<file path="src/rtl/push_pop_sequencer.sv">
// Multi-register push/pop sequencer: walks a push mask (ascending) then a pop mask
// (descending), issuing one stack-segment word access per selected register.
module push_pop_sequencer #(
  parameter int unsigned BP_SKIP_BIT = 5
) (
  input  logic        clk,
  input  logic        reset,
  input  logic        ce,
  input  logic        start,
  input  logic [15:0] push_mask,
  input  logic [15:0] pop_mask,
  input  logic [15:0] sp_in,
  output logic [3:0]  reg_sel,
  input  logic [15:0] reg_rdata,
  output logic        reg_we,
  output logic [15:0] reg_wdata,
  output logic        bus_req,
  output logic        bus_write,
  output logic [15:0] bus_addr,
  output logic [15:0] bus_wdata,
  input  logic        bus_ack,
  input  logic [15:0] bus_rdata,
  output logic        busy,
  output logic        done,
  output logic        sp_we,
  output logic [15:0] sp_out
);

  localparam logic [3:0] SKIP = 4'(BP_SKIP_BIT);

  typedef enum logic [1:0] {IDLE, SCAN, BUS, DONE} state_t;

  state_t      state, state_nx;
  logic [15:0] push_m, push_nx, pop_m, pop_nx, sp, sp_nx;
  logic [3:0]  cur, cur_nx, push_idx, pop_idx;
  logic        req_nx, wr_nx, busy_nx, done_nx, sp_we_nx;
  logic [15:0] addr_nx, wdata_nx, sp_out_nx;

  always_comb begin
    push_idx = '0;
    for (int unsigned i = 16; i > 0; i--) begin
      if (push_m[i-1]) push_idx = 4'(i - 1);
    end
    pop_idx = '0;
    for (int unsigned i = 0; i < 16; i++) begin
      if (pop_m[i]) pop_idx = 4'(i);
    end
  end

  // reg_sel is combinational in SCAN so the register file can present the push
  // operand in the same cycle it is captured into bus_wdata.
  always_comb begin
    reg_sel   = (state == SCAN) ? ((push_m != '0) ? push_idx : pop_idx) : cur;
    reg_we    = ce && !reset && (state == BUS) && !bus_write && bus_ack;
    reg_wdata = reg_we ? bus_rdata : '0;
  end

  always_comb begin
    state_nx  = state;
    push_nx   = push_m;
    pop_nx    = pop_m;
    sp_nx     = sp;
    cur_nx    = cur;
    req_nx    = bus_req;
    wr_nx     = bus_write;
    addr_nx   = bus_addr;
    wdata_nx  = bus_wdata;
    busy_nx   = busy;
    done_nx   = 1'b0;
    sp_we_nx  = 1'b0;
    sp_out_nx = sp_out;
    unique case (state)
      IDLE: begin
        if (start) begin
          busy_nx = 1'b1;
          push_nx = push_mask;
          pop_nx  = pop_mask;
          sp_nx   = sp_in;
          if (push_mask == '0 && pop_mask == '0) begin
            state_nx  = DONE;
            done_nx   = 1'b1;
            sp_we_nx  = 1'b1;
            sp_out_nx = sp_in;
          end else begin
            state_nx = SCAN;
          end
        end
      end
      SCAN: begin
        if (push_m != '0) begin
          cur_nx   = push_idx;
          sp_nx    = sp - 16'd2;
          addr_nx  = sp - 16'd2;
          wr_nx    = 1'b1;
          wdata_nx = reg_rdata;
          req_nx   = 1'b1;
          state_nx = BUS;
        end else if (pop_m != '0) begin
          if (pop_idx == SKIP) begin
            pop_nx[pop_idx] = 1'b0;
            sp_nx           = sp + 16'd2;
          end else begin
            cur_nx   = pop_idx;
            addr_nx  = sp;
            wr_nx    = 1'b0;
            req_nx   = 1'b1;
            state_nx = BUS;
          end
        end else begin
          state_nx  = DONE;
          done_nx   = 1'b1;
          sp_we_nx  = 1'b1;
          sp_out_nx = sp;
        end
      end
      BUS: begin
        if (bus_ack) begin
          req_nx   = 1'b0;
          state_nx = SCAN;
          if (bus_write) begin
            push_nx[cur] = 1'b0;
          end else begin
            pop_nx[cur] = 1'b0;
            sp_nx       = sp + 16'd2;
          end
        end
      end
      DONE: begin
        busy_nx  = 1'b0;
        state_nx = IDLE;
      end
      default: state_nx = IDLE;
    endcase
  end

  always_ff @(posedge clk) begin
    if (reset) begin
      state     <= IDLE;
      push_m    <= '0;
      pop_m     <= '0;
      sp        <= '0;
      cur       <= '0;
      bus_req   <= 1'b0;
      bus_write <= 1'b0;
      bus_addr  <= '0;
      bus_wdata <= '0;
      busy      <= 1'b0;
      done      <= 1'b0;
      sp_we     <= 1'b0;
      sp_out    <= '0;
    end else if (ce) begin
      state     <= state_nx;
      push_m    <= push_nx;
      pop_m     <= pop_nx;
      sp        <= sp_nx;
      cur       <= cur_nx;
      bus_req   <= req_nx;
      bus_write <= wr_nx;
      bus_addr  <= addr_nx;
      bus_wdata <= wdata_nx;
      busy      <= busy_nx;
      done      <= done_nx;
      sp_we     <= sp_we_nx;
      sp_out    <= sp_out_nx;
    end
  end

endmodule

</file>
<file path="config.mk">
export PLATFORM = asap7
export DESIGN_NAME = push_pop_sequencer
export DESIGN_NICKNAME = d
export VERILOG_FILES = /design/src/rtl/push_pop_sequencer.sv
export SDC_FILE = /design/constraint.sdc
export NUM_CORES = 1
export LEC_CHECK = 0
export BUFFER_PORTS_ARGS = -buffer_cell BUFx2_ASAP7_75t_R
export CORE_ASPECT_RATIO = 1.5
export CORE_MARGIN = 1
export CORE_UTILIZATION = 30
export CORNER = WC
export CTS_CLUSTER_DIAMETER = 8
export DETAILED_ROUTE_END_ITERATION = 8
export SETUP_SLACK_MARGIN = 20.0
export SLEW_MARGIN = 10
export SYNTH_ARGS = -nofsm -noshare
export SYNTH_HDL_FRONTEND = slang
export SYNTH_SLANG_ARGS = --single-unit
</file>
<file path="constraint.sdc">
# times in ps, capacitances in fF
create_clock -name clk -period 670 [get_ports clk]
set_input_delay 33.5 -clock clk [delete_from_list [all_inputs] [get_ports clk]]
set_output_delay 33.5 -clock clk [all_outputs]
set_load 2 [all_outputs]
</file>
==> flow_metrics.env, run 1 <==
export IMPL_status="finished clean"
export IMPL_fin_crit_ps=598.8
export IMPL_finalMaxSlewViolations=0
export IMPL_crit_path_max_fanout=32
export IMPL_ff2ff_setup_slack_ps=71
export IMPL_cts_buffer_depth=2
export IMPL_grtUsageTotal=0.07451
export IMPL_core_area_sq_um=344.1
export IMPL_synth_top_area_frac=0.2970
export IMPL_m3_length_mm=1.347
export IMPL_hold_viol=0
export IMPL_cp_common_cell="AND4x1"
export IMPL_whs_ps=5.847
export IMPL_antenna_cells=0
export IMPL_syn_area_per_cell_sq_um=0.1164
export IMPL_fillers=1729
export IMPL_start_util=0.3024
export IMPL_wl_m2_mm=1.007
export IMPL_path_clk_slew_ps=29
export IMPL_numPlacedInstances=1127
export IMPL_grt_pass1_wl_mm=4.050
export IMPL_setup_ws_ps=71.18
export IMPL_arrival_ps=662
export IMPL_cts_tree="built"
export IMPL_reg2regPathDepth=7
export IMPL_clock_fmax_mhz=1670
export IMPL_cts_root_buf="BUFx8"
export IMPL_rsz0062_at_grt="false"
export IMPL_numClockSinks=106
export IMPL_areaGrowthSynthToFinish_pct=13.23
export IMPL_p_per_area_mw_per_mm2=3940
export IMPL_ys_warn_count=1
export IMPL_post_route_util=0.3424
export IMPL_port_buffers=158
export IMPL_critical_path_endpoint="sp_out[11]$_SDFFE_PP0P_"
export IMPL_grt_max_degree=54
export IMPL_die_x_microns=17.21
export IMPL_hold_path_class="primary input to flip-flop"
export IMPL_drive_above_1_share=0.3913
export IMPL_worst_pin_slew_ps=221.9
export IMPL_netlist_area_sq_um=104.1
export IMPL_crit_slowest_cell="AND4x1"
export IMPL_routed_wl_mm=2.666
export IMPL_vias_per_cell=6.947
export IMPL_synth_fp_nets=979
export IMPL_io_pins=159
export IMPL_syn_instance_count=894
export IMPL_ys_ff_latch=106
export IMPL_leakage_nw=1496
export IMPL_maxSlewHeadroom=0.3067
export IMPL_drt_iter0_drc=184
export IMPL_ant_nets=0
export IMPL_layout_nets=1097
export IMPL_ys_flop_type="DFFHQNx1"
export IMPL_synth_area_leaders="DFFHQNx1, AO21x1, NAND2x1, OA211x2, BUFx2"
export IMPL_path_cells="AND4x1 -> AND4x1 -> NOR2x1 -> OR5x1 -> BUFx3 -> NAND2x1 -> OA211x2"
export IMPL_clock_skew_ps=6.890
export IMPL_dr_pass1_iters=4
export IMPL_start_kind="flip-flop"
export IMPL_r2r_end="sp_out[11]$_SDFFE_PP0P_"
export IMPL_synth_cell_type_count=35
export IMPL_tns_ps=0
export IMPL_hpwl_mm=2.051
export IMPL_finalNonFillerCells=1185
export IMPL_cts_inserted_buffers=9
export IMPL_setup_violations=0
export IMPL_cp_required_ps=733
export IMPL_grt_pass1_vias=7627
export IMPL_clk_latency_ps=83
export IMPL_wl_m4_microns=203
export IMPL_ys_seq_area_frac=0.2970
export IMPL_pre_cts_ws_ps=82.71
export IMPL_post_route_drc_count=0
export IMPL_die_h_microns=24.81
export IMPL_fp_dieArea_sq_um=426.9
export IMPL_rows=84
export IMPL_vias=8232
export IMPL_globalplace_congestion=0.5834
export IMPL_critPathKind="flip-flop to flip-flop"
export IMPL_h_tree_depth=3
export IMPL_crit_path_start="push_m[6]$_SDFFE_PP0P_"
export IMPL_slowest_delay_ps=104
export IMPL_ir_drop_mv=1.279
export IMPL_critPathCaptureType="flip-flop"
export IMPL_synthArstFlopShare=0
export IMPL_routedWlPerCell_microns=2.250
export IMPL_cts_setup_buffers=0
export IMPL_r2r_start="push_m[6]$_SDFFE_PP0P_"
export IMPL_fin_crit_sh=0.8938
export IMPL_drv_cap=0
export IMPL_grt_overflow_total=0
export IMPL_synth_largest_area_cell="DFFHQNx1"
## worst max-delay path: cells and delay by family (launching register included)
kind	cells	cell delay, ps
AO/OA/AOI/OAI	1	44
buffers and inverters	1	67
flip-flops	1	100
AND/OR/NAND/NOR	5	351
## synth_stat cells (10+ instances only)
master,instances
OR3x1,44
NAND2x1,91
OA211x2,57
INVx1,88
AO32x1,17
AND2x2,44
AO21x1,102
BUFx2,86
XOR2x2,10
OA21x2,26
AND4x1,18
AOI21x1,31
BUFx6f,18
OAI21x1,17
XNOR2x2,12
DFFHQNx1,106
AND3x1,34
NOR2x1,37
## area by class of cell
class	count	area, sq um	share of cell area
flip-flops and latches	106	30.91	0.2623
repair buffers	220	16.15	0.1371
multi-input cells	587	59.25	0.5028
clock buffers	13	2.449	0.02079
clock inverters	3	0.3062	0.002598
inverters	88	3.864	0.03279
well taps	168	4.899	0.04157
## state kept, by name, summed over array words and instances, names as in the netlist
register and cells:
bus_addr 16, bus_wdata 16, pop_m 16, push_m 16
sp 16, sp_out 16, cur 4, state 2
bus_req 1, bus_write 1, busy 1, sp_we 1
## timing repair
item,CTS,global route
endpoints found under the hold margin,42,0
resized for setup,0,0
hold buffers,42,0
## layer usage
| layer | track usage | part of all wire | vias up |
|---|---|---|---|
| M7 | 0 | 0 | - |
| M1 | - | - | 3273 |
| M2 | 0.1590 | 0.38 | 4443 |
| M6 | 0 | 0 | 0 |
| M4 | 0.01870 | 0.076 | 86 |
| M5 | 0.02480 | 0.040 | 0 |
| M3 | 0.1578 | 0.51 | 430 |
## kinds of logic (layout without fill, tap and decap cells)
kind of cell    Yosys count  count (layout)  synth area share
buf+inv                 201             324            0.1337
compound gates          271             271            0.2810
simple gates            294             294            0.2544
flops                   106             106            0.2970
xor+xnor                 22              22           0.03390
## metrics by stage
stage                     area, sq um  power, mW
after CTS                       117.8     0.4657
after global routing            117.8     0.4786
after detailed placement        112.0     0.3537
after floorplan                 104.1     0.3290
final                           117.8     0.4643
after global placement          112.0     0.3533
## cells in the final DEF, fill, tap and decap left out, types with 2 or more instances in the layout
cell type / count
AND3x1: 34
AND2x2: 44
OR5x1: 4
OAI21x1: 17
NAND2x1: 91
AND4x1: 18
OR3x1: 44
INVx6: 2
AOI211x1: 5
BUFx3: 3
AO221x1: 8
AO222x2: 2
BUFx2: 215
INVx1: 87
AO21x1: 102
OR4x1: 8
BUFx8: 9
BUFx4f: 2
OA211x2: 57
DFFHQNx1: 106
AOI221x1: 3
NOR2x1: 37
OR2x2: 8
OA21x2: 26
AOI21x1: 31
XOR2x2: 10
AND5x1: 3
AO32x1: 17
XNOR2x2: 12
## report_power, final
group          switching [mW]  internal, mW
logic                  0.0845        0.0835
clock network          0.0538        0.0589
registers              0.0140         0.168
total                   0.152         0.310
## how the worst min path moves through the flow
| stage | from | end | slack (ps) | cells past startpoint |
|---|---|---|---|---|
| 2_1_floorplan | pop_mask[3] | pop_m[3]$_SDFFE_PP0P_ | 45 | 2 |
| 3_3_place_gp | pop_mask[7] | pop_m[7]$_SDFFE_PP0P_ | 75 | 2 |
| 3_5_place_dp | pop_mask[7] | pop_m[7]$_SDFFE_PP0P_ | 76 | 2 |
| 4_1_cts | pop_mask[8] | pop_m[8]$_SDFFE_PP0P_ | 4 | 3 |
| 5_1_grt | pop_mask[4] | pop_m[4]$_SDFFE_PP0P_ | 5 | 3 |
| 6_report | pop_mask[8] | pop_m[8]$_SDFFE_PP0P_ | 6 | 3 |
No activity file was read; power rests on OpenSTA's default activity.
==> inputs of run 2 (changes only) <==
RECOVER_POWER = 100   (was default)
clock period = 580 ps   (was 670 ps; I/O delays follow)
==> run 2 against run 1 <==
Sequential power grew 14%. Critical endpoint is now sp[2]$_SDFFE_PP0P_. Clock power grew 6%. Via count grew 1.9%. Count of clock-buffer cells in the layout shrank 1. Final cell count grew 2.8%. Register-to-register slack lost 45 ps. Global-route usage grew 0.17 points. Routed wire length grew 3.3%. Maximum frequency grew 8.1%. Critical path type unchanged. Design area grew 2.2%. Total power grew 15%. Worst setup slack lost 45 ps.
==> flow_metrics.env, run 2 (synthesized netlist as in run 1, its figures left out) <==
export IMPL_arrival_ps=616
export IMPL_grt_pass1_wl_mm=4.151
export IMPL_path_cells="BUFx2 -> AND4x1 -> AND4x1 -> AO21x1 -> BUFx2 -> AND3x1 -> OA21x2 -> AO32x1"
export IMPL_finalMaxSlewViolations=0
export IMPL_hold_viol=0
export IMPL_wl_m4_microns=228
export IMPL_layout_commonest_cell="BUFx2"
export IMPL_ir_drop_mv=1.388
export IMPL_critPathCaptureType="flip-flop"
export IMPL_cts_inserted_buffers=9
export IMPL_drive_above_1_share=0.4124
export IMPL_grt_max_degree=54
export IMPL_cts_tree="built"
export IMPL_p_per_area_mw_per_mm2=4428
export IMPL_routed_wl_mm=2.755
export IMPL_areaGrowthSynthToFinish_pct=15.66
export IMPL_maxUsedRoutingLayer="M5"
export IMPL_clockPowerShare=0.226
export IMPL_p_int_uw=352.4
export IMPL_maxSlewHeadroom=0.3812
export IMPL_critPathKind="flip-flop to flip-flop"
export IMPL_clk_latency_ps=84
export IMPL_p_switching_uw=179.1
export IMPL_globalplace_congestion=0.5864
export IMPL_crit_buf_inv=2
export IMPL_grt_overflow_total=0
export IMPL_p_sw_frac=0.3360
export IMPL_crit_slowest_cell="DFFHQNx1"
export IMPL_rsz0062_at_grt="false"
export IMPL_layout_nets=1130
export IMPL_die_x_microns=17.21
export IMPL_final_cell_mix="BUFx2, DFFHQNx1, AO21x1"
export IMPL_seq_area_sq_um=30.91
export IMPL_post_route_util=0.3498
export IMPL_rows=84
export IMPL_tns_ps=0
export IMPL_clock_fmax_mhz=1805
export IMPL_io_pins=159
export IMPL_worst_pin_slew_ps=198.0
export IMPL_drt_iter0_drc=178
export IMPL_cts_buffer_depth=2
export IMPL_hpwl_mm=2.103
export IMPL_fp_dieArea_sq_um=426.9
export IMPL_cts_root_buf="BUFx8"
export IMPL_power_frac_seq=0.388
export IMPL_vias_per_cell=6.887
export IMPL_post_route_drc_count=0
export IMPL_drv_cap=0
export IMPL_hold_path_class="primary input to flip-flop"
export IMPL_wl_m2_mm=1.045
export IMPL_crit_path_max_fanout=10
export IMPL_routedWlPerCell_microns=2.262
export IMPL_dr_pass1_iters=4
export IMPL_cp_top_family="simple AND/OR/NAND/NOR gates"
export IMPL_fin_crit_ps=554.0
export IMPL_ff2ff_setup_slack_ps=26
export IMPL_clock_skew_ps=7.039
export IMPL_antenna_cells=0
export IMPL_start_util=0.3024
export IMPL_comb_power_share=0.386
export IMPL_start_kind="flip-flop"
export IMPL_status="finished clean"
export IMPL_m3_length_mm=1.407
export IMPL_die_h_microns=24.81
export IMPL_cp_required_ps=642
export IMPL_fillers=1725
export IMPL_path_clk_slew_ps=31
export IMPL_fin_total_pwr_uw=533.1
export IMPL_whs_ps=4.413
export IMPL_grtUsageTotal=0.07623
export IMPL_h_tree_depth=3
export IMPL_setup_violations=0
export IMPL_core_area_sq_um=344.1
export IMPL_leakage_nw=1530
export IMPL_fin_crit_sh=0.9551
export IMPL_numClockSinks=106
export IMPL_slowest_delay_ps=89
export IMPL_multi_input_area_sq_um=59.49
export IMPL_grt_pass1_vias=7740
export IMPL_ant_nets=0
export IMPL_port_buffers=158
export IMPL_vias=8388
## run 2: area by class of cell
cell class / count / area share
Timing Repair Buffer: 253 / 0.1541
Tap cell: 168 / 0.04070
Clock buffer: 12 / 0.01744
Sequential cell: 106 / 0.2568
Inverter: 88 / 0.03210
Multi-Input combinational cell: 587 / 0.4942
Clock inverter: 4 / 0.004724
## run 2: stage by stage
step / setup slack, ps / cells / instance area (sq um)
3_3_place_gp: 47.69 / 1151 / 113.9
6_report: 26.02 / 1218 / 120.4
3_5_place_dp: 41.28 / 1151 / 113.9
4_1_cts: 23.07 / 1213 / 120.1
2_1_floorplan: 43.66 / 894 / 104.1
5_1_grt: 18.45 / 1218 / 120.4
## run 2: worst paths after layout
kind	from	endpoint	cells past startpoint
hold reg to reg	bus_addr[5]$_SDFFE_PP0P_	bus_addr[5]$_SDFFE_PP0P_	2
setup / recovery	push_m[15]$_SDFFE_PP0P_	sp[2]$_SDFFE_PP0P_	8
hold / removal	reset	pop_m[5]$_SDFFE_PP0P_	2
setup reg to reg	push_m[15]$_SDFFE_PP0P_	sp[2]$_SDFFE_PP0P_	8
## run 2: what timing repair did
| item | CTS | global route |
|---|---|---|
| pin swaps | 0 | 1 |
| endpoints found under the setup margin | 15 | 2 |
| endpoints found under the hold margin | 46 | 0 |
| resized for setup | 1 | 1 |
| setup buffers | 0 | 5 |
| hold buffers | 46 | 0 |
## run 2: power by group through the flow
stage	clock, mW	sequential (mW)	combinational [mW]
after global placement	0	0.213	0.199
after floorplan	0	0.210	0.170
after detailed placement	0	0.213	0.200
after CTS	0.122	0.207	0.205
final	0.120	0.207	0.206
after global routing	0.127	0.208	0.215
## run 2: layer usage
metal,up-vias,GRT usage
M1,3339,-
M2,4539,0.1636
M3,436,0.1625
M4,74,0.02006
M5,0,0.02170
M6,0,0
M7,-,0
==> inputs of run 3 (changes only) <==
RECOVER_POWER = 25   (was 100)
==> run 3 against run 2 <==
Non-clock buffer count did not move. Design area barely moved. Combinational power barely moved. Register-to-register slack improved by 9 ps. Via count rose by 0.60%. Highest routed layer unchanged.
==> flow_metrics.env, run 3 (synthesized netlist as in run 1, its figures left out) <==
export IMPL_status="finished clean"
export IMPL_critPathCaptureType="output port"
export IMPL_clk_latency_ps=84
export IMPL_crit_slowest_cell="DFFHQNx1"
export IMPL_die_h_microns=24.81
export IMPL_crit_path_max_fanout=3
export IMPL_cp_top_family="compound AO/OA/AOI/OAI gates"
export IMPL_postPlaceCellArea_sq_um=113.9
export IMPL_critPathKind="flip-flop to output port"
export IMPL_clock_skew_ps=6.903
export IMPL_path_cells="INVx1 -> OA211x2 -> OA211x2 -> OA211x2 -> OR3x1 -> AO32x1 -> OA21x2 -> BUFx2"
export IMPL_p_per_area_mw_per_mm2=4429
export IMPL_cts_inserted_buffers=9
export IMPL_arrival_ps=519
export IMPL_areaGrowthSynthToFinish_pct=15.77
export IMPL_start_util=0.3024
export IMPL_fillers=1722
export IMPL_cts_buffer_depth=2
export IMPL_grt_pass1_vias=7740
export IMPL_finalMaxSlewViolations=0
export IMPL_drv_cap=0
export IMPL_cts_root_buf="BUFx8"
export IMPL_grt_max_degree=54
export IMPL_whs_ps=4.484
export IMPL_port_buffers=158
export IMPL_hold_viol=0
export IMPL_cp_common_cell="OA211x2"
export IMPL_globalplace_congestion=0.5864
export IMPL_grt_overflow_total=0
export IMPL_core_area_sq_um=344.1
export IMPL_setup_violations=0
export IMPL_routedWlPerCell_microns=2.264
export IMPL_die_x_microns=17.21
export IMPL_clock_fmax_mhz=1824
export IMPL_start_kind="flip-flop"
export IMPL_leakage_nw=1536
export IMPL_rows=84
export IMPL_dr_pass1_iters=4
export IMPL_fin_total_pwr_uw=533.6
export IMPL_tns_ps=0
export IMPL_fin_crit_ps=548.2
export IMPL_vias=8438
export IMPL_rsz0062_at_grt="false"
export IMPL_worst_pin_slew_ps=193.6
export IMPL_pre_cts_ws_ps=41.28
export IMPL_layout_commonest_cell="BUFx2"
export IMPL_ant_nets=0
export IMPL_post_route_util=0.3501
export IMPL_hold_path_class="primary input to flip-flop"
export IMPL_setup_ws_ps=31.83
export IMPL_routed_wl_mm=2.757
export IMPL_layout_nets=1130
export IMPL_hpwl_mm=2.103
export IMPL_finalNonFillerCells=1218
export IMPL_fin_crit_sh=0.9451
export IMPL_grt_pass1_wl_mm=4.151
export IMPL_vias_per_cell=6.928
export IMPL_h_tree_depth=3
export IMPL_numClockSinks=106
export IMPL_slowest_delay_ps=89
export IMPL_final_cell_mix="BUFx2, DFFHQNx1, AO21x1"
export IMPL_cp_required_ps=551
export IMPL_maxSlewHeadroom=0.3951
export IMPL_numPlacedInstances=1151
export IMPL_cts_tree="built"
export IMPL_fin_area_sq_um=120.5
export IMPL_io_pins=159
export IMPL_path_clk_slew_ps=31
export IMPL_drive_above_1_share=0.4124
export IMPL_grtUsageTotal=0.07623
export IMPL_post_route_drc_count=0
export IMPL_drt_iter0_drc=175
export IMPL_ir_drop_mv=1.385
export IMPL_crit_buf_inv=2
export IMPL_fp_dieArea_sq_um=426.9
export IMPL_antenna_cells=0
-- run 3: cell types whose count changed in the layout (fill, tap and decap cells not counted) --
cell    delta
BUFx2      -4
BUFx3      +3
BUFx6f     +1
-- run 3: path summary, 6_finish.rpt --
path / startpoint / endpoint / slack, ps / depth (start not counted)
min reg2reg: bus_addr[10]$_SDFFE_PP0P_ / bus_addr[10]$_SDFFE_PP0P_ / 92 / 2
min: reset / pop_m[5]$_SDFFE_PP0P_ / 4 / 2
max: push_m[14]$_SDFFE_PP0P_ / reg_sel[1] / 32 / 8
max reg2reg: pop_m[8]$_SDFFE_PP0P_ / sp_out[10]$_SDFFE_PP0P_ / 35 / 8
-- run 3: power by group --
group	switching [mW]	internal [mW]
logic	0.105	0.101
registers	0.0125	0.194
clock network	0.0622	0.0582
-- run 3: repair_timing --
| action | CTS | global route |
|---|---|---|
| endpoints found under the hold margin | 46 | 0 |
| resized for setup | 1 | 1 |
| hold buffers | 46 | 0 |
| setup buffers | 0 | 5 |
| endpoints found under the setup margin | 15 | 2 |
| pin swaps | 0 | 1 |
-- run 3: layout make-up --
cell class                 count  area (sq um)  area share
clock buffer                  12         2.100     0.01742
clock inverter                 4        0.5686    0.004719
inverter                      88         3.864     0.03207
multi-input combinational    587         59.49      0.4937
sequential                   106         30.91      0.2565
tap                          168         4.899     0.04066
timing repair buffer         253         18.66      0.1549
-- run 3: layer usage --
metal  wire, microns  part of all wire  vias up  global-route usage
M7                 0                 0        -                   0
M1                 -                 -     3339                   -
M4               232             0.084       77             0.02006
M6                 0                 0        0                   0
M2              1040              0.38     4556              0.1636
M3              1409              0.51      466              0.1625
M5                75             0.027        0             0.02170
